This design was run with a modified .lib file in place of the original IHP SG13G2 PDK's. Gate delays, capacitances and power were changed (see the excerpt below), so these are not the results of the original IHP SG13G2. The PDK's .lef, .gds and wire RC files are unchanged.

**config.mk**
```make
export PLATFORM = ihp-sg13g2
export DESIGN_NAME = alu_cc_writeback
export DESIGN_NICKNAME = d
export VERILOG_FILES = /design/src/rtl/alu_cc_writeback.sv
export SDC_FILE = /design/constraint.sdc
export NUM_CORES = 1
export LEC_CHECK = 0
export CAP_MARGIN = 20
export CORE_AREA = 18 18 156 193
export CTS_BUF_LIST = sg13g2_buf_2
export CTS_CLUSTER_DIAMETER = 120
export DETAILED_ROUTE_END_ITERATION = 8
export DIE_AREA = 0 0 174 211
export DONT_BUFFER_PORTS = 1
export HOLD_SLACK_MARGIN = 0.08
export LIB_FILES = /design/modified/sg13g2_stdcell_typ_1p20V_25C.lib
export SLEW_MARGIN = 20
export SYNTH_ARGS = -nofsm -noshare
export SYNTH_HDL_FRONTEND = slang
export SYNTH_SLANG_ARGS = --single-unit
```
**constraint.sdc**
```tcl
create_clock -name clk -period 2.2 [get_ports clk]
set_clock_uncertainty 0.15 [all_clocks]
set_input_delay 0.44 -clock clk [delete_from_list [all_inputs] [get_ports clk]]
set_output_delay 0.44 -clock clk [all_outputs]
set_load 0.005 [all_outputs]
```
**src/rtl/alu_cc_writeback.sv**
```systemverilog
// Execute-stage back end: holds the integer condition codes, feeds carry back to the ALU,
// and queues ALU results toward register-file writeback.
module alu_cc_writeback #(
    parameter int unsigned DATA_W = 32,
    parameter int unsigned RD_W   = 5,
    parameter int unsigned DEPTH  = 2
) (
    input  logic              clk,
    input  logic              rst_n,
    input  logic              in_valid,
    output logic              in_ready,
    input  logic [DATA_W-1:0] in_result,
    input  logic              in_n,
    input  logic              in_z,
    input  logic              in_c,
    input  logic              in_v,
    input  logic [5:0]        in_opcode,
    input  logic [RD_W-1:0]   in_rd,
    input  logic              in_wr_en,
    input  logic              flush,
    input  logic              icc_wr_en,
    input  logic [3:0]        icc_wr_data,
    output logic [3:0]        icc,
    output logic              carry_out,
    output logic              out_valid,
    input  logic              out_ready,
    output logic [DATA_W-1:0] out_result,
    output logic [RD_W-1:0]   out_rd,
    output logic              out_wr_en
);

    localparam int unsigned PTR_W = (DEPTH > 1) ? $clog2(DEPTH) : 1;
    localparam int unsigned CNT_W = $clog2(DEPTH) + 1;

    typedef struct packed {
        logic [DATA_W-1:0] result;
        logic [RD_W-1:0]   rd;
        logic              wr_en;
    } entry_t;

    entry_t           mem [DEPTH];
    logic [PTR_W-1:0] wr_ptr;
    logic [PTR_W-1:0] rd_ptr;
    logic [CNT_W-1:0] count;
    logic             accept;
    logic             pop;
    entry_t           head;

    // Only the S bit of the opcode matters here.
    logic unused_opcode;
    assign unused_opcode = ^{in_opcode[5], in_opcode[3:0]};

    assign in_ready  = (count != CNT_W'(DEPTH));
    assign out_valid = (count != '0);
    assign accept    = in_valid & in_ready & ~flush;
    assign pop       = out_valid & out_ready;

    assign head       = mem[rd_ptr];
    assign out_result = head.result;
    assign out_rd     = head.rd;
    assign out_wr_en  = head.wr_en;
    assign carry_out  = icc[1];

    // Queue storage; writes to r0 are squashed at entry time.
    always_ff @(posedge clk or negedge rst_n) begin
        if (!rst_n) begin
            for (int unsigned i = 0; i < DEPTH; i++) begin
                mem[i] <= '0;
            end
        end else if (accept) begin
            mem[wr_ptr] <= '{result: in_result,
                             rd:     in_rd,
                             wr_en:  in_wr_en & (in_rd != '0)};
        end
    end

    // Pointers and occupancy; flush overrides any push or pop.
    always_ff @(posedge clk or negedge rst_n) begin
        if (!rst_n) begin
            wr_ptr <= '0;
            rd_ptr <= '0;
            count  <= '0;
        end else if (flush) begin
            wr_ptr <= '0;
            rd_ptr <= '0;
            count  <= '0;
        end else begin
            if (accept) wr_ptr <= wr_ptr + PTR_W'(1);
            if (pop)    rd_ptr <= rd_ptr + PTR_W'(1);
            if (accept && !pop)      count <= count + CNT_W'(1);
            else if (!accept && pop) count <= count - CNT_W'(1);
        end
    end

    // Condition codes update at accept time, explicit load has priority.
    always_ff @(posedge clk or negedge rst_n) begin
        if (!rst_n) begin
            icc <= 4'b0000;
        end else if (icc_wr_en) begin
            icc <= icc_wr_data;
        end else if (accept && in_opcode[4]) begin
            icc <= {in_n, in_z, in_c, in_v};
        end
    end

endmodule

```
**ihp-sg13g2_excerpts/config.mk**
```make
# Excerpt of ihp-sg13g2/config.mk
# The design's config.mk overrides what is set with ?=.
export DONT_USE_CELLS += \
sg13g2_lgcp_1 \
sg13g2_sighold \
sg13g2_slgcp_1 \
sg13g2_dfrbp_2
export MIN_ROUTING_LAYER    ?= Metal2
export MAX_ROUTING_LAYER    ?= Metal5
```
**ihp-sg13g2_excerpts/tech.lef**
```lef
# Excerpt of ihp-sg13g2/lef/sg13g2_tech.lef
LAYER Metal2
  TYPE ROUTING ;
  DIRECTION VERTICAL ;
  PITCH 0.48 ;
  WIDTH 0.20 ;
END Metal2
LAYER Metal3
  TYPE ROUTING ;
  DIRECTION HORIZONTAL ;
  PITCH 0.42 ;
  WIDTH 0.20 ;
END Metal3
LAYER Metal4
  TYPE ROUTING ;
  DIRECTION VERTICAL ;
  PITCH 0.48 ;
  WIDTH 0.20 ;
END Metal4
LAYER Metal5
  TYPE ROUTING ;
  DIRECTION HORIZONTAL ;
  PITCH 0.42 ;
  WIDTH 0.20 ;
END Metal5
# Excerpt of ihp-sg13g2/lef/sg13g2_stdcell.lef
SITE CoreSite
  CLASS CORE ;
  SIZE 0.48 BY 3.78 ;
END CoreSite
```
**ihp-sg13g2_excerpts/setRC.tcl**
```tcl
# Excerpt of ihp-sg13g2/setRC.tcl
# kohm/um and pF/um, for estimates until the routed wires are extracted.
set_layer_rc -layer Metal2 -resistance 2.53519E-03 -capacitance 1.69121E-04
set_layer_rc -layer Metal3 -resistance 1.54329E-03 -capacitance 1.82832E-04
set_layer_rc -layer Metal4 -resistance 6.31424E-04 -capacitance 1.66454E-04
set_layer_rc -layer Metal5 -resistance 6.84051E-04 -capacitance 8.57431E-05
set_wire_rc -signal -resistance 2.07259E-03 -capacitance 1.73072E-04
set_wire_rc -clock -resistance 2.48603E-03 -capacitance 1.44812E-04
```
**ihp-sg13g2_excerpts/modified/cells.lib**
```liberty
/* modified .lib (not the original values) */
/* Excerpt of the modified library that the flow read. Cells: for some kinds of gate, the type with
   the most instances after synthesis of the first run. Some cells of the worst setup path after
   layout of the first run are included. Some of that path's arcs have their delay table, with only
   the index points near the path's slews and loads. Of an arc's conditions, only those that set its
   delay on the path are kept. Further tables are examples, with their first few index points only.
   Everything else is left out. */
/* /design/modified/sg13g2_stdcell_typ_1p20V_25C.lib (modified) */
library (sg13g2_stdcell_typ_1p20V_25C) {
  delay_model : table_lookup;
  capacitive_load_unit (1,pf);
  leakage_power_unit : "1pW";
  time_unit : "1ns";
  voltage_unit : "1V";
  nom_voltage : 1.2;
  power_lut_template (POWER_7x7ds1) {
    variable_1 : input_transition_time;
    variable_2 : total_output_net_capacitance;
  }
  lu_table_template (TIMING_DELAY_7x7ds1) {
    variable_1 : input_net_transition;
    variable_2 : total_output_net_capacitance;
  }
  power_lut_template (passive_POWER_7x1ds1) {
    variable_1 : input_transition_time;
  }
  cell (sg13g2_a21oi_1) {
    area : 9.072;
    cell_leakage_power : 92.7264;
    pin (Y) {
      direction : "output";
      function : "!((A1*A2)+B1)";
      max_capacitance : 0.3;
      timing () {
        related_pin : "A1";
        timing_sense : negative_unate;
        timing_type : combinational;
        cell_rise (TIMING_DELAY_7x7ds1) {
          index_1 ("0.0186, 0.0966, 0.174");
          index_2 ("0.001, 0.0234, 0.039");
          values ( \
            "0.0281461, 0.107222, 0.161242", \
            "0.0435887, 0.126697, 0.180971", \
            "0.052042, 0.143071, 0.198036" \
          );
        }
      }
    }
    pin (A1) {
      direction : "input";
      capacitance : 0.002381;
      rise_capacitance : 0.00235888;
      fall_capacitance : 0.00240312;
    }
    pin (A2) {
      direction : "input";
      capacitance : 0.0024091;
      rise_capacitance : 0.0024457;
      fall_capacitance : 0.0023725;
    }
    pin (B1) {
      direction : "input";
      capacitance : 0.00227385;
      rise_capacitance : 0.00232955;
      fall_capacitance : 0.00221815;
    }
  }
  cell (sg13g2_and2_1) {
    area : 9.072;
    cell_leakage_power : 77.0616;
    pin (X) {
      direction : "output";
      function : "(A*B)";
      max_capacitance : 0.3;
      timing () {
        related_pin : "A";
        timing_sense : positive_unate;
        timing_type : combinational;
        cell_rise (TIMING_DELAY_7x7ds1) {
          index_1 ("0.0186, 0.0966, 0.174");
          index_2 ("0.001, 0.0234, 0.039");
          values ( \
            "0.0583418, 0.118872, 0.157331", \
            "0.0866687, 0.148056, 0.186447", \
            "0.105258, 0.167372, 0.205962" \
          );
        }
      }
    }
    pin (A) {
      direction : "input";
      capacitance : 0.00170352;
      rise_capacitance : 0.00170473;
      fall_capacitance : 0.0017023;
    }
    pin (B) {
      direction : "input";
      capacitance : 0.0016992;
      rise_capacitance : 0.00173496;
      fall_capacitance : 0.00166344;
    }
  }
  cell (sg13g2_buf_1) {
    area : 7.2576;
    cell_leakage_power : 83.8409;
    pin (X) {
      direction : "output";
      function : "A";
      max_capacitance : 0.3;
      timing () {
        related_pin : "A";
        timing_sense : positive_unate;
        timing_type : combinational;
        cell_rise (TIMING_DELAY_7x7ds1) {
          index_1 ("0.0966, 0.174, 0.3294, 0.6408");
          index_2 ("0.0234, 0.039, 0.0648");
          values ( \
            "0.0865522, 0.111867, 0.15352", \
            "0.0990518, 0.124319, 0.166042", \
            "0.117568, 0.142788, 0.184322", \
            "0.144425, 0.169428, 0.210909" \
          );
        }
      }
    }
    pin (A) {
      direction : "input";
      capacitance : 0.00228602;
      rise_capacitance : 0.00231566;
      fall_capacitance : 0.00225639;
    }
  }
  cell (sg13g2_dfrbpq_1) {
    area : 48.9888;
    cell_leakage_power : 398.202;
    pin (Q) {
      direction : "output";
      function : "IQ";
      max_capacitance : 0.3;
      timing () {
        related_pin : "CLK";
        timing_sense : non_unate;
        timing_type : rising_edge;
        cell_rise (TIMING_DELAY_7x7ds1) {
          index_1 ("0.0186, 0.0966");
          index_2 ("0.0234, 0.039, 0.0648");
          values ( \
            "0.234849, 0.280764, 0.356947", \
            "0.275284, 0.321322, 0.397125" \
          );
        }
      }
    }
    pin (CLK) {
      direction : "input";
      capacitance : 0.00196647;
      rise_capacitance : 0.00210824;
      fall_capacitance : 0.00180108;
      internal_power () {
        rise_power (passive_POWER_7x1ds1) {
          index_1 ("0.0186, 0.0966, 0.174");
          values ( \
            "0.0134771, 0.0130058, 0.013038" \
          );
        }
      }
    }
    pin (D) {
      direction : "input";
      capacitance : 0.00100793;
      rise_capacitance : 0.00100077;
      fall_capacitance : 0.0010151;
    }
    pin (RESET_B) {
      direction : "input";
      capacitance : 0.00361153;
      rise_capacitance : 0.00361858;
      fall_capacitance : 0.00360565;
    }
    ff (IQ,IQN) {
      clear : "RESET_B'";
      clocked_on : "CLK";
      next_state : "D";
    }
  }
  cell (sg13g2_inv_1) {
    area : 5.4432;
    cell_leakage_power : 45.9923;
    pin (Y) {
      direction : "output";
      function : "!(A)";
      max_capacitance : 0.3;
      timing () {
        related_pin : "A";
        timing_sense : negative_unate;
        timing_type : combinational;
        cell_rise (TIMING_DELAY_7x7ds1) {
          index_1 ("0.0186, 0.0966, 0.174");
          index_2 ("0.001, 0.0234, 0.039");
          values ( \
            "0.0117219, 0.0483912, 0.0730381", \
            "0.022705, 0.072606, 0.0982349", \
            "0.0281918, 0.0917871, 0.120405" \
          );
        }
      }
    }
    pin (A) {
      direction : "input";
      capacitance : 0.00235131;
      rise_capacitance : 0.00239374;
      fall_capacitance : 0.00230888;
    }
  }
  cell (sg13g2_mux2_1) {
    area : 18.144;
    cell_leakage_power : 157.657;
    pin (X) {
      direction : "output";
      function : "(!S*A0)+(S*A1)";
      max_capacitance : 0.3;
      timing () {
        related_pin : "S";
        timing_sense : negative_unate;
        timing_type : combinational;
        when : "(A0 * !A1)";
        cell_fall (TIMING_DELAY_7x7ds1) {
          index_1 ("0.0186, 0.0966, 0.174");
          index_2 ("0.001, 0.0234");
          values ( \
            "0.098411, 0.145326", \
            "0.122114, 0.168978", \
            "0.137219, 0.183999" \
          );
        }
      }
      internal_power () {
        related_pin : "S";
        rise_power (POWER_7x7ds1) {
          index_1 ("0.0186, 0.0966");
          index_2 ("0.001, 0.0234");
          values ( \
            "0.0109829, 0.0114434", \
            "0.0108724, 0.0113095" \
          );
        }
      }
    }
    pin (A0) {
      direction : "input";
      capacitance : 0.00230786;
      rise_capacitance : 0.0023431;
      fall_capacitance : 0.00227261;
    }
    pin (A1) {
      direction : "input";
      capacitance : 0.00239423;
      rise_capacitance : 0.00242933;
      fall_capacitance : 0.00235913;
    }
    pin (S) {
      direction : "input";
      capacitance : 0.00419176;
      rise_capacitance : 0.00423017;
      fall_capacitance : 0.00415334;
    }
  }
  cell (sg13g2_nand3_1) {
    area : 9.072;
    cell_leakage_power : 58.4138;
    pin (Y) {
      direction : "output";
      function : "!(A*B*C)";
      max_capacitance : 0.3;
      timing () {
        related_pin : "A";
        timing_sense : negative_unate;
        timing_type : combinational;
        cell_rise (TIMING_DELAY_7x7ds1) {
          index_1 ("0.0186, 0.0966, 0.174");
          index_2 ("0.001, 0.0234");
          values ( \
            "0.0161397, 0.0563139", \
            "0.0310553, 0.0833918", \
            "0.0384568, 0.104909" \
          );
        }
      }
    }
    pin (A) {
      direction : "input";
      capacitance : 0.00282217;
      rise_capacitance : 0.00285743;
      fall_capacitance : 0.00278692;
    }
    pin (B) {
      direction : "input";
      capacitance : 0.0029493;
      rise_capacitance : 0.00305261;
      fall_capacitance : 0.00284599;
    }
    pin (C) {
      direction : "input";
      capacitance : 0.00291959;
      rise_capacitance : 0.00303825;
      fall_capacitance : 0.00280093;
    }
  }
  cell (sg13g2_nor2b_1) {
    area : 9.072;
    cell_leakage_power : 89.878;
    pin (Y) {
      direction : "output";
      function : "!(A+!B_N)";
      max_capacitance : 0.3;
      timing () {
        related_pin : "A";
        timing_sense : negative_unate;
        timing_type : combinational;
        cell_rise (TIMING_DELAY_7x7ds1) {
          index_1 ("0.0186, 0.0966, 0.174");
          index_2 ("0.001, 0.0234, 0.039");
          values ( \
            "0.0367349, 0.174812, 0.268586", \
            "0.0605843, 0.211494, 0.305389", \
            "0.073441, 0.246274, 0.341649" \
          );
        }
      }
      internal_power () {
        related_pin : "B_N";
        rise_power (POWER_7x7ds1) {
          index_1 ("0.0186, 0.0966");
          index_2 ("0.001, 0.0234");
          values ( \
            "0.00349267, 0.00362656", \
            "0.00341292, 0.0035843" \
          );
        }
      }
    }
    pin (A) {
      direction : "input";
      capacitance : 0.00289425;
      rise_capacitance : 0.00296741;
      fall_capacitance : 0.00282108;
    }
    pin (B_N) {
      direction : "input";
      capacitance : 0.00224327;
      rise_capacitance : 0.00227317;
      fall_capacitance : 0.00221338;
    }
  }
  cell (sg13g2_o21ai_1) {
    area : 9.072;
    cell_leakage_power : 82.316;
    pin (Y) {
      direction : "output";
      function : "!((A1+A2)*B1)";
      max_capacitance : 0.3;
      timing () {
        related_pin : "A1";
        timing_sense : negative_unate;
        timing_type : combinational;
        cell_rise (TIMING_DELAY_7x7ds1) {
          index_1 ("0.0186, 0.0966, 0.174");
          index_2 ("0.001, 0.0234");
          values ( \
            "0.062831, 0.210209", \
            "0.0896274, 0.24067", \
            "0.107051, 0.266739" \
          );
        }
      }
    }
    pin (A1) {
      direction : "input";
      capacitance : 0.00306811;
      rise_capacitance : 0.0031524;
      fall_capacitance : 0.00298382;
    }
    pin (A2) {
      direction : "input";
      capacitance : 0.00303995;
      rise_capacitance : 0.00321006;
      fall_capacitance : 0.00286983;
    }
    pin (B1) {
      direction : "input";
      capacitance : 0.00292076;
      rise_capacitance : 0.00300265;
      fall_capacitance : 0.00283887;
    }
  }
  cell (sg13g2_or2_2) {
    area : 10.8864;
    cell_leakage_power : 169.8;
    pin (X) {
      direction : "output";
      function : "(A+B)";
      max_capacitance : 0.6;
      timing () {
        related_pin : "A";
        timing_sense : positive_unate;
        timing_type : combinational;
        cell_rise (TIMING_DELAY_7x7ds1) {
          index_1 ("0.0186, 0.0966, 0.174");
          index_2 ("0.001, 0.0468");
          values ( \
            "0.0486015, 0.100877", \
            "0.0789291, 0.131765", \
            "0.0996465, 0.154047" \
          );
        }
      }
    }
    pin (A) {
      direction : "input";
      capacitance : 0.00186663;
      rise_capacitance : 0.00185772;
      fall_capacitance : 0.00187554;
    }
    pin (B) {
      direction : "input";
      capacitance : 0.00173556;
      rise_capacitance : 0.00177538;
      fall_capacitance : 0.00169573;
    }
  }
  cell (sg13g2_xor2_1) {
    area : 14.5152;
    cell_leakage_power : 99.8012;
    pin (X) {
      direction : "output";
      function : "(A^B)";
      max_capacitance : 0.3;
      timing () {
        related_pin : "A";
        timing_sense : non_unate;
        timing_type : combinational;
        cell_rise (TIMING_DELAY_7x7ds1) {
          index_1 ("0.0186, 0.0966, 0.174");
          index_2 ("0.001, 0.0234");
          values ( \
            "0.0411083, 0.133467", \
            "0.0611377, 0.156637", \
            "0.073395, 0.176141" \
          );
        }
      }
    }
    pin (A) {
      direction : "input";
      capacitance : 0.00528565;
      rise_capacitance : 0.00534856;
      fall_capacitance : 0.00522273;
    }
    pin (B) {
      direction : "input";
      capacitance : 0.00472476;
      rise_capacitance : 0.00479943;
      fall_capacitance : 0.00465009;
    }
  }
}
```
Results with the modified .lib:
=== Yosys cells after proc, flatten, opt, wreduce, memory -nomap -nowiden ===
Index checks and enable logic that the tools add are counted.

* Register bits: 84
* Input port bits: 58
* Output and inout port bits: 45
* Word-level logic and storage cells: 52

* $add $sub $neg: 4
* Magnitude comparators: 3
* Equality and inequality tests: 1
* Muxes and demuxes: 15
* Bitwise gates (word level): 7
* Reductions and logical operators: 12

{| class="wikitable"
|+ Operators with widths
! cell !! number
|-
| 38-bit 2-to-1 mux || 4
|-
| 76-bit bitwise mux || 1
|-
| 38-bit demux with 1-bit select || 1
|-
| 4-bit 2-to-1 mux || 2
|-
| 2-bit nonzero test || 4
|-
| 2-bit 2-to-1 mux || 3
|-
| 5-bit nonzero test || 1
|-
| 1-bit bitwise AND || 4
|-
| 2-bit greater-or-equal comparator (second input constant) || 2
|-
| 1-bit logical AND || 4
|-
| 1-bit 2-to-1 mux || 4
|-
| 1-bit NOT with 2-bit output || 2
|-
| 3-bit nonzero test || 1
|-
| 1-bit adder (second input constant) || 2
|-
| 2-bit by 1-bit adder with 2-bit output (second input constant) || 1
|-
| 1-bit logical NOT || 2
|-
| 2-bit by 1-bit less-than comparator with 1-bit output (second input constant) || 1
|-
| 2-bit != test (second input constant) || 1
|-
| 2-bit by 1-bit subtractor with 2-bit output (second input constant) || 1
|-
| 1-bit NOT || 1
|}

=== Logic depth before layout (Yosys ltp) ===
Gate-level depths: netlist of the first run.

* Word-level depth: 8
* Mapped depth: 6
* Mapped depth without buffers: 4

=== Worst setup path after synthesis of the first run ===
Ideal clock, no wire load.

* Path kind: in2reg
* From: input flush
* To: register mem[55] in the netlist's numbering
* Library setup time: 0.125 ns
* Data arrival time: 0.850 ns
* Data required time: 1.925 ns
* Slack: 1.075 ns
* Cell stages on the path: 5
* Path buffers: 2
* Path through: nand2b_1 nor3_2 buf_8 buf_16 mux2_1

* Word-level cells in the longest chain between the ends: 2

{| class="wikitable"
|+ RTL lines
! item !! RTL line !! text
|-
| start, declared || 20 || <nowiki>input logic flush,</nowiki>
|-
| 1-bit NOT || 55 || <nowiki>assign accept = in_valid & in_ready & ~flush;</nowiki>
|-
| 1-bit bitwise AND || 55 ||
|-
| end signal, assigned by index || 71 || <nowiki>mem[wr_ptr] <= '{result: in_result,</nowiki>
|-
| end, declared || 41 || <nowiki>entry_t mem [DEPTH];</nowiki>
|}

Every way passes these cells.
A chain may end at the register's enable or synchronous reset.

=== Worst setup path in the final report of the first run ===
* From: register rd_ptr
* To: output out_result[24]

* Word-level cells in the longest chain between the ends: 4

{| class="wikitable"
|+ RTL lines
! item !! RTL line !! text
|-
| start, declared || 43 || <nowiki>logic [PTR_W-1:0] rd_ptr;</nowiki>
|-
| start signal, assigned || 89 || <nowiki>if (pop) rd_ptr <= rd_ptr + PTR_W'(1);</nowiki>
|-
| 1-bit NOT with 2-bit output (implied by the code) || 58 || <nowiki>assign head = mem[rd_ptr];</nowiki>
|-
| 38-bit 2-to-1 mux (implied by the code) (3 in a row) || 58 ||
|-
| end, declared || 27 || <nowiki>output logic [DATA_W-1:0] out_result,</nowiki>
|}

Every way passes these cells. The select of a mux whose other input is x is not followed.

=== The excerpt's cells in the synthesized netlist of the first run ===
{| class="wikitable"
|+ Cells by type
! cell !! number !! area (µm²)
|-
| mux2_1 || 114 || 2068.4
|-
| dfrbpq_1 || 84 || 4115.1
|-
| nor2b_1 || 8 || 72.6
|-
| o21ai_1 || 7 || 63.5
|-
| buf_1 || 6 || 43.5
|-
| a21oi_1 || 5 || 45.4
|-
| nand3_1 || 5 || 45.4
|-
| inv_1 || 3 || 16.3
|-
| and2_1 || 2 || 18.1
|-
| xor2_1 || 1 || 14.5
|-
| or2_2 || 1 || 10.9
|-
| other types (14) || 30 || 502.4
|-
| all cells || 266 || 7016.1
|}

=== Worst setup path after layout of the first run, arc by arc ===
Extracted parasitics: loads include the wires, and delays are computed at the effective capacitance, not at the whole load.

* Path kind: reg2out
* Clock arrival at the launching flip-flop: 0.1756 ns

{| class="wikitable"
|+ Arc by arc
! cell !! arc !! transitions !! input wire delay (ns) !! input slew (ns) !! fanout !! output load (pF) !! arc delay (ns)
|-
| dfrbpq_1 || CLK -> Q || rise -> rise || 0.0000 || 0.0349 || 7 || 0.0530 || 0.3296
|-
| buf_1 || A -> X || rise -> rise || 0.0003 || 0.2321 || 8 || 0.0486 || 0.1461
|-
| buf_1 || A -> X || rise -> rise || 0.0012 || 0.1180 || 8 || 0.0505 || 0.1332
|-
| mux2_1 || S -> X || rise -> fall || 0.0012 || 0.1221 || 1 || 0.0115 || 0.1490
|}

* Data arrival time: 0.9365 ns
* Data required time: 1.6100 ns
* Slack: 0.6735 ns

Results with the modified .lib:
==> impl_results.md, run 1 <==
* Setup TNS at 0 ns
* Vias in the first global route at 2369
* Drt total wl at 11700 µm
* Layout cell share with drive strength beyond 1 at 8.36%
* Num rows at 46
* Outcome: finished with violations
* Setup Crit Path Kind: reg2out
* Setup violators final at 0
* Critical Path RT at 1.61 ns
* Netlist cell types at 25
* Crit Path Max Fanout at 8
* Seq pwr share at 77.7%
* Via/cell ratio at 6.94
* Crit path capture type: output port
* Most frequent cells after synthesis: mux2_1, dfrbpq_1, nor2b_1, o21ai_1, buf_1
* Highest Clock Rate at 0.655 GHz
* Total GRT Usage at 4.41%
* Max_cap viols at 0
* Synth-to-layout area growth at 0.828%
* Slowest CP cell: dfrbpq_1
* CP Cell Sequence: buf_1 -> buf_1 -> mux2_1
* Initial antenna violation count at 0
* I/O pins at 103
* Hold Path End: mem[57]$_DFFE_PN0P_
* RD Place Congestion at 0.529
* Die Ht at 211 µm
* Drt pass-1 iters at 3
* CP most frequent cell: buf_1
* Cell depth of the worst flop-to-flop path at 6
* Sequential area share after synthesis at 58.7%
* CP max stage delay at 0.33 ns
* Switching power at 0.534 mW
* Switch share at 13.1%
* Pleak at 948 nW
* Grt ovf at 0
* Cts bufs inserted at 17
* Hold path depth at 1
* Syn_nets at 324
* Reg clk slew, reported paths at 0.03 ns
* Post-Layout Cell Count at 299
* Syn Inst Count at 266
* Sink Count at 84
* Failing checks: max-fanout violations
* CTS resizes at 0
* Slack of the worst reg-to-reg path at 0.89 ns
* Reg-to-Reg Start: count[1]$_DFFE_PN0P_
* FF-to-FF End: mem[28]$_DFFE_PN0P_
* Hpwl dp at 8600 µm
* Via count at 2076
* Post-synth top area cell: dfrbpq_1
* Pins Over Slew Limit at 0
* Min Hold Slack at 0.140 ns
* Placed cells at 270
* Final Hold Vio Count at 0
* Top post-synthesis cells by area: dfrbpq_1, mux2_1, buf_16, nor2b_1, o21ai_1
* Crit path DAT at 0.94 ns
* Worst hold-check path type: reg2reg
* Clock share of power at 10.6%
* Clock Tree Root: buf_2
* Wirelength per Cell at 39.1 µm
* Crit path time final at 1.53 ns
* Headroom to the max-slew limit at 87.7%
* First-pass GRT wire length at 17500 µm
* Combinational share of power at 11.8%
* Chip Width at 174 µm
* Sequential Area at 4120 µm²
* Iter 0 DRT Violations at 85
* Least-Margin Pin Slew at 0.309 ns
* CORE AREA at 24000 µm²
* Pwr dens at 576 nW/µm²
* Filler Cell Count at 1540
* Post-CTS Hold Fix Bufs at 0
* Insertion delay of the later-clocked pin in the worst-skew pair at 0.18 ns
* CTS max path bufs at 2
* Tapcells at 0
* Internal power at 3.54 mW
* Postcts setup bufs at 0
* Antenna Nets Post-Route at 0
* Area of the multi-input gates at 2580 µm²
* # diodes at 0
* Initial Util at 29.3%
* Ys flop type: dfrbpq_1
* Port buffer count at 0
* Post-Synthesis Cell Area at 7020 µm²
* Hold path start: mem[57]$_DFFE_PN0P_
* RSZ-0062 raised after global routing: no
* H-tree Lvls at 4
* # nets final at 347
* Die area at 36700 µm²
* Drc violations at 0
* IR drop worst, VDD at 2300 µV
* Critical Path Source Type: register
* Largest net degree at the start of global routing at 85
* Post-synth top area share at 58.7%
* Max-fanout violation count at 1
* Synth Warn # at 1
* Syn avg cell area at 26.4 µm²
* Synth Register Bits at 84
* CTS tree: built
* Most numerous cell in the Yosys netlist: mux2_1
* Period utilisation layout at 69.4%
==> per-stage QoR <==
step / utilization [%] / area [µm²] / setup WS [ns] / power, mW
after floorplan: - / 7020 / 1.08 / 3.57
after global placement: 28.6 / 6850 / 0.741 / 3.66
after CTS: 29.5 / 7070 / 0.583 / 4.12
final: 29.5 / 7070 / 0.673 / 4.07
after global routing: 29.5 / 7070 / 0.525 / 4.22
after detailed placement: 28.6 / 6850 / 0.723 / 3.68
==> logic make-up (layout without fill, tap and decap cells) <==
family | Yosys count | in the layout | synth area share (%)
flops | 84 | 84 | 58.7
mux | 115 | 115 | 29.8
simple gates | 31 | 31 | 4.40
buf+inv | 18 | 51 | 4.63
compound gates | 17 | 17 | 2.35
xor+xnor | 1 | 1 | 0.207
==> state kept, by name, summed over array words and instances, names as in the netlist <==
signal / flops
count: 2
wr_ptr: 1
rd_ptr: 1
icc: 4
mem: 76
==> worst max-delay path by stage <==
stage / startpoint / endpoint / slack, ns / cells after the start
6_report: rd_ptr$_DFFE_PN0P_ / out_result[24] / 0.67 / 3
2_1_floorplan: flush / mem[55]$_DFFE_PN0P_ / 1.08 / 5
3_3_place_gp: in_valid / mem[21]$_DFFE_PN0P_ / 0.74 / 5
3_5_place_dp: in_valid / mem[17]$_DFFE_PN0P_ / 0.72 / 5
5_1_grt: rd_ptr$_DFFE_PN0P_ / out_result[24] / 0.52 / 3
4_1_cts: rd_ptr$_DFFE_PN0P_ / out_result[24] / 0.58 / 3
==> power by group through the flow <==
stage / Combinational [mW] / Clock, mW / Sequential (mW)
final: 0.480 / 0.430 / 3.16
after global routing: 0.521 / 0.514 / 3.19
after CTS: 0.493 / 0.460 / 3.17
after detailed placement: 0.492 / 0 / 3.18
after global placement: 0.486 / 0 / 3.17
after floorplan: 0.431 / 0 / 3.14
==> per-layer routing <==
metal,routed length (µm),vias up,track usage (%)
Metal4,25,0,0
Metal1,-,1076,-
Metal5,0,-,0
Metal3,5360,6,7.16
Metal2,6320,994,10.9
==> cell usage in the layout (no fill, tap or decap), drive strengths merged <==
cell type  synthesis  routed
buf               14      35
nand2b             2       2
o21ai              7       7
inv                4      16
a21o               1       1
nor2b             10      10
nor3               1       1
dfrbpq            84      84
nor4               1       1
mux2             115     115
a22oi              4       4
nand3              5       5
and2               2       2
nand3b             2       2
nand4              4       4
nor2               3       3
or2                1       1
a21oi              5       5
xor2               1       1
==> area by class of cell <==
cell class	count	area share [%]
Sequential cell	84	58.2
Timing Repair Buffer	18	1.97
Inverter	4	0.333
Multi-Input combinational cell	164	36.4
Clock inverter	12	0.923
Clock buffer	17	2.18
==> critical path, delay by kind of cell (launching register included) <==
| family | cells | cell delay, ns |
|---|---|---|
| muxes | 1 | 0.15 |
| buffers and inverters | 2 | 0.28 |
| DFF | 1 | 0.33 |
Power figures use the tool's default switching activity.
==> inputs of run 2 (changes only) <==
==> constraint.sdc (replaced) <==
create_clock -name clk -period 1.5 [get_ports clk]
set_clock_uncertainty 0.15 [all_clocks]
set_input_delay 0.3 -clock clk [delete_from_list [all_inputs] [get_ports clk]]
set_output_delay 0.3 -clock clk [all_outputs]
set_load 0.005 [all_outputs]
Results with the modified .lib:
==> run 2 against run 1 <==
Net effect:
- the flow still finishes with violations (max-fanout violations)
- flip-flop and latch count did not move
- clock-buffer cell count stayed put
- critical path depth rose by 3
==> impl_results.md, run 2 (synthesis results as in run 1) <==
* Outcome: finished with violations (unchanged)
* Failing checks: max-fanout violations (unchanged)
* CTS max path bufs at 2 (unchanged)
* RD Place Congestion at 0.520 (was 0.529)
* CP startpoint: count[1]$_DFFE_PN0P_ (was rd_ptr$_DFFE_PN0P_)
* Least-Margin Pin Slew at 0.182 ns (was 0.309 ns)
* Vias in the first global route at 2588 (was 2369)
* Cts bufs inserted at 17 (unchanged)
* Filler Cell Count at 1489 (was 1540)
* Num rows at 46 (unchanged)
* Drt pass-1 iters at 4 (was 3)
* Final Cell Area at 8000 µm² (was 7070 µm²)
* Post-Layout Cell Count at 356 (was 299)
* RSZ-0062 raised after global routing: no (unchanged)
* I/O pins at 103 (unchanged)
* Crit path time final at 1.33 ns
* Post-layout worst setup margin at 0.170 ns (was 0.673 ns)
* Clock Tree Root: buf_2 (unchanged)
* Via count at 2335 (was 2076)
* Hpwl dp at 8630 µm (was 8600 µm)
* Reg clk slew, reported paths at 0.04 ns (was 0.03 ns)
* Headroom to the max-slew limit at 92.8% (was 87.7%)
* Die Ht at 211 µm (unchanged)
* Most flops, register: mem (unchanged)
* Pwr dens at 761 nW/µm² (was 576 nW/µm²)
* Most frequent cells in the layout: mux2_1, dfrbpq_1, dlygate4sd3_1 (was mux2_1, dfrbpq_1, buf_2)
* First-pass GRT wire length at 19100 µm (was 17500 µm)
* Final core occ at 33.4% (was 29.5%)
* Die area at 36700 µm² (unchanged)
* Initial antenna violation count at 0 (unchanged)
* Pins Over Slew Limit at 0 (unchanged)
* H-tree Lvls at 4 (unchanged)
* Via/cell ratio at 6.56 (was 6.94)
* Total GRT Usage at 4.71% (was 4.41%)
* Setup TNS at 0 ns (unchanged)
* Sequential Area at 4120 µm² (unchanged)
* Initial Util at 29.3% (unchanged)
* Critical Path RT at 1.41 ns (was 1.61 ns)
* Port buffer count at 0 (unchanged)
* Antenna Nets Post-Route at 0 (unchanged)
* Setup violators final at 0 (unchanged)
* Setup Crit Path Kind: reg2reg (was reg2out)
* Final Hold Vio Count at 0 (unchanged)
* Reg-to-Reg Start: count[1]$_DFFE_PN0P_ (unchanged)
* Critical Path Source Type: register (unchanged)
* Wirelength per Cell at 36.5 µm (was 39.1 µm)
* Chip Width at 174 µm (unchanged)
* Iter 0 DRT Violations at 114 (was 85)
* Pleak at 912 nW (was 948 nW)
* Slack of the worst reg-to-reg path at 0.17 ns (was 0.89 ns)
* Postcts setup bufs at 0 (unchanged)
* Place WS at 0.259 ns (was 0.723 ns)
* Worst hold-check path type: in2async (was reg2reg)
* Placed cells at 271 (was 270)
* Highest Clock Rate at 0.752 GHz
* Insertion delay of the later-clocked pin in the worst-skew pair at 0.18 ns (about the same)
* Biggest regs: mem x76, icc x4, count x2 (unchanged)
* Min Hold Slack at 0.0867 ns (was 0.140 ns)
* Synth-to-layout area growth at 14.0% (was 0.828%)
* FF-to-FF End: icc[3]$_DFFE_PN0P_ (was mem[28]$_DFFE_PN0P_)
* DP Area at 6870 µm² (was 6850 µm²)
* Cell depth of the worst flop-to-flop path at 6 (unchanged)
* CORE AREA at 24000 µm² (unchanged)
* Crit path DAT at 1.24 ns (was 0.94 ns)
* Area of the multi-input gates at 2580 µm² (unchanged)
* Drc violations at 0 (unchanged)
* Grt ovf at 0 (unchanged)
* Layout cell share with drive strength beyond 1 at 7.87% (was 8.36%)
* Max_cap viols at 0 (unchanged)
* IR drop worst, VDD at 3150 µV (was 2300 µV)
* Tapcells at 0 (unchanged)
* CTS tree: built (unchanged)
* Drt total wl at 13000 µm (was 11700 µm)
* CTS resizes at 0 (unchanged)
* Period utilisation layout at 88.7%
* Crit path capture type: register (was output port)
* Max-fanout violation count at 2 (was 1)
* Sink Count at 84 (unchanged)
* # nets final at 404 (was 347)
* Most common cell after layout, fill and taps aside: mux2_1 (unchanged)
* Crit Path Max Fanout at 8 (unchanged)
* Largest net degree at the start of global routing at 85 (unchanged)
* # diodes at 0 (unchanged)
* Total power at 6.09 mW (was 4.07 mW)
* Largest register FFs at 76 (unchanged)
run 2: cell count changes in the layout (fill, tap and decap cells not counted):
cell and delta:
buf_2 +3, buf_1 -2, dlygate4sd3_1 +56
run 2: what timing repair did:
item | 4_1_cts | 5_1_grt
hold buffers | 52 | 4
endpoints found under the setup margin | 0 | 0
hold endpoints to repair | 83 | 13
run 2: how the worst max path moves through the flow:
stage	to	slack, ns	cells after the start
2_1_floorplan	mem[55]$_DFFE_PN0P_	0.52	5
3_3_place_gp	mem[59]$_DFFE_PN0P_	0.28	5
3_5_place_dp	mem[70]$_DFFE_PN0P_	0.26	5
4_1_cts	out_result[18]	0.19	3
5_1_grt	icc[1]$_DFFE_PN0P_	0.10	6
6_report	icc[3]$_DFFE_PN0P_	0.17	6
run 2: worst max-delay path: stages (launching register included):
cell           delay [ns]
dfrbpq_1             0.24
nor2b_2              0.24
inv_2                0.08
nand4_1              0.03
dlygate4sd3_1        0.21
nand3_1              0.04
dlygate4sd3_1        0.22
run 2: per-layer routing:
| metal | vias to the layer above | track usage (%) | routed length (µm) |
|---|---|---|---|
| Metal5 | - | 0 | 0 |
| Metal4 | 0 | 0 | 80 |
| Metal3 | 20 | 7.34 | 5680 |
| Metal2 | 1125 | 12.1 | 7230 |
| Metal1 | 1190 | - | - |
run 2: layout make-up:
cell class	count	area share (%)
clock inverters	12	0.816
repair buffers	75	13.3
multi-input cells	164	32.2
flip-flops and latches	84	51.4
clock buffers	17	1.93
inverters	4	0.295
run 2: power by group:
| group | internal [mW] | switching, mW | total [mW] |
|---|---|---|---|
| Sequential | 4.48 | 0.159 | 4.64 |
| Combinational | 0.573 | 0.232 | 0.806 |
| Clock | 0.203 | 0.437 | 0.641 |
==> inputs of run 3 (changes only) <==
--- a/config.mk
+++ b/config.mk
@@ -6,6 +6,8 @@
 export NUM_CORES = 1
 export LEC_CHECK = 0
 export CAP_MARGIN = 20
+export CELL_PAD_IN_SITES_DETAIL_PLACEMENT = 0
+export CELL_PAD_IN_SITES_GLOBAL_PLACEMENT = 1
 export CORE_AREA = 18 18 156 193
 export CTS_BUF_LIST = sg13g2_buf_2
 export CTS_CLUSTER_DIAMETER = 120
@@ -14,6 +16,8 @@
 export DONT_BUFFER_PORTS = 1
 export HOLD_SLACK_MARGIN = 0.08
 export LIB_FILES = /design/modified/sg13g2_stdcell_typ_1p20V_25C.lib
+export PLACE_DENSITY_LB_ADDON = 0.1
+export RECOVER_POWER = 25
 export SLEW_MARGIN = 20
 export SYNTH_ARGS = -nofsm -noshare
 export SYNTH_HDL_FRONTEND = slang
Results with the modified .lib:
==> run 3 against run 2 <==
Net effect:
- the run still ends with max-fanout violations unresolved
- combinational power shrank 0.7%
- clock-buffer cell count did not move
- final cell count unchanged
- cell area down 0.20%
- hold slack is essentially flat
- sequential power about the same
- critical path type is now reg2out
==> impl_results.md, run 3 (synthesis results as in run 1) <==
* Outcome: finished with violations (unchanged)
* Failing checks: max-fanout violations (unchanged)
* Least-Margin Pin Slew at 0.279 ns (was 0.182 ns)
* Antenna Nets Post-Route at 0 (unchanged)
* Num rows at 46 (unchanged)
* DP Area at 6870 µm² (unchanged)
* Headroom to the max-slew limit at 88.9% (was 92.8%)
* Largest register FFs at 76 (unchanged)
* Crit path DAT at 0.81 ns (was 1.24 ns)
* Port buffer count at 0 (unchanged)
* Iter 0 DRT Violations at 80 (was 114)
* Final Hold Vio Count at 0 (unchanged)
* Pleak at 904 nW (was 912 nW)
* H-tree Lvls at 4 (unchanged)
* Max-fanout violation count at 1 (was 2)
* Drt pass-1 iters at 4 (unchanged)
* Pwr dens at 761 nW/µm² (about the same)
* RD Place Congestion at 0.534 (was 0.520)
* Final core occ at 33.3% (was 33.4%)
* Drt total wl at 13400 µm (was 13000 µm)
* Initial antenna violation count at 0 (unchanged)
* Placed cells at 272 (was 271)
* Post-Layout Cell Count at 356 (unchanged)
* Period utilisation layout at 84.3% (was 88.7%)
* Pins Over Slew Limit at 0 (unchanged)
* Crit Path Max Fanout at 7 (was 8)
* Clock Tree Root: buf_2 (unchanged)
* # diodes at 0 (unchanged)
* Final Cell Area at 7990 µm² (was 8000 µm²)
* Biggest regs: mem x76, icc x4, count x2 (unchanged)
* CTS max path bufs at 2 (unchanged)
* IR drop worst, VDD at 4150 µV (was 3150 µV)
* Post-layout worst setup margin at 0.236 ns (was 0.170 ns)
* CORE AREA at 24000 µm² (unchanged)
* Tapcells at 0 (unchanged)
* Cell depth of the worst flop-to-flop path at 6 (unchanged)
* Insertion delay of the later-clocked pin in the worst-skew pair at 0.18 ns (about the same)
* Highest Clock Rate at 0.791 GHz (was 0.752 GHz)
* RSZ-0062 raised after global routing: no (unchanged)
* Initial Util at 29.3% (unchanged)
* Sink Count at 84 (unchanged)
* Setup violators final at 0 (unchanged)
* Place WS at 0.191 ns (was 0.259 ns)
* Synth-to-layout area growth at 13.8% (was 14.0%)
* Crit path capture type: output port (was register)
* Die Ht at 211 µm (unchanged)
* I/O pins at 103 (unchanged)
* Critical Path RT at 1.05 ns (was 1.41 ns)
* Critical Path Source Type: register (unchanged)
* Chip Width at 174 µm (unchanged)
* Max_cap viols at 0 (unchanged)
* Via/cell ratio at 6.45 (was 6.56)
* Slack of the worst reg-to-reg path at 0.29 ns (was 0.17 ns)
* Drc violations at 0 (unchanged)
* Largest net degree at the start of global routing at 83 (was 85)
* Worst hold-check path type: in2async (unchanged)
* Most common cell after layout, fill and taps aside: mux2_1 (unchanged)
* CP startpoint: rd_ptr$_DFFE_PN0P_ (was count[1]$_DFFE_PN0P_)
* FF-to-FF End: icc[2]$_DFFE_PN0P_ (was icc[3]$_DFFE_PN0P_)
* Die area at 36700 µm² (unchanged)
* CTS tree: built (unchanged)
* # nets final at 404 (unchanged)
* Cts bufs inserted at 17 (unchanged)
* Most flops, register: mem (unchanged)
* Crit path to: out_rd[2] (was icc[3]$_DFFE_PN0P_)
* Reg-to-Reg Start: count[1]$_DFFE_PN0P_ (unchanged)
* Layout cell share with drive strength beyond 1 at 7.58% (was 7.87%)
* Total GRT Usage at 5.08% (was 4.71%)
* First-pass GRT wire length at 20000 µm (was 19100 µm)
* Vias in the first global route at 2626 (was 2588)
* Via count at 2296 (was 2335)
* Setup Crit Path Kind: reg2out (was reg2reg)
* Hpwl dp at 9330 µm (was 8630 µm)
* Wirelength per Cell at 37.6 µm (was 36.5 µm)
* Setup TNS at 0 ns (unchanged)
* Crit path time final at 1.26 ns (was 1.33 ns)
* Reg clk slew, reported paths at 0.04 ns (about the same)
* Most frequent cells in the layout: mux2_1, dfrbpq_1, dlygate4sd3_1 (unchanged)
* Grt ovf at 0 (unchanged)
-- run 3: cell types whose count changed in the layout (fill, tap and decap cells not counted) --
cell,change
buf_1,+2
buf_4,-1
dlygate4sd3_1,-1
-- run 3: stage by stage --
step	hold WS, ns	power (mW)
final	0.0863	6.07
after global routing	0.0828	6.31
after global placement	0.133	5.39
after detailed placement	0.134	5.40
after CTS	0.0839	6.16
after floorplan	0.124	5.24
-- run 3: layout make-up --
type / count / area, µm²
inverters: 4 / 23.6
fillers: 1533 / 16000
multi-input cells: 164 / 2580
clock buffers: 17 / 154
repair buffers: 75 / 1050
flip-flops and latches: 84 / 4120
clock inverters: 12 / 65.3
-- run 3: critical path: stages (launching register included) --
cell and delay [ns]:
dfrbpq_1 0.30, buf_2 0.10, buf_1 0.09, mux2_1 0.14
-- run 3: how the worst min path moves through the flow --
stage	slack, ns	cells past startpoint	to
floorplan	0.12	1	mem[55]$_DFFE_PN0P_
global placement	0.13	1	mem[68]$_DFFE_PN0P_
detailed placement	0.13	1	mem[67]$_DFFE_PN0P_
CTS	0.08	3	count[1]$_DFFE_PN0P_
global route	0.08	3	mem[38]$_DFFE_PN0P_
finish	0.09	0	count[0]$_DFFE_PN0P_
-- run 3: repair_timing --
item,in CTS,in global routing
setup buffers,0,0
hold endpoints to repair,85,1
hold buffers,54,1
gates resized for setup,0,0
-- run 3: power by group --
part           switching [mW]  total [mW]  internal [mW]
sequential              0.152        4.63           4.48
combinational           0.223       0.800          0.576
clock                   0.437       0.641          0.203
-- run 3: per-layer routing --
| layer | vias to the layer above | wire length (µm) | global-route usage (%) |
|---|---|---|---|
| Metal1 | 1192 | - | - |
| Metal2 | 1090 | 7110 | 12.6 |
| Metal3 | 14 | 6220 | 8.21 |
| Metal4 | 0 | 49 | 0 |
| Metal5 | - | 0 | 0 |
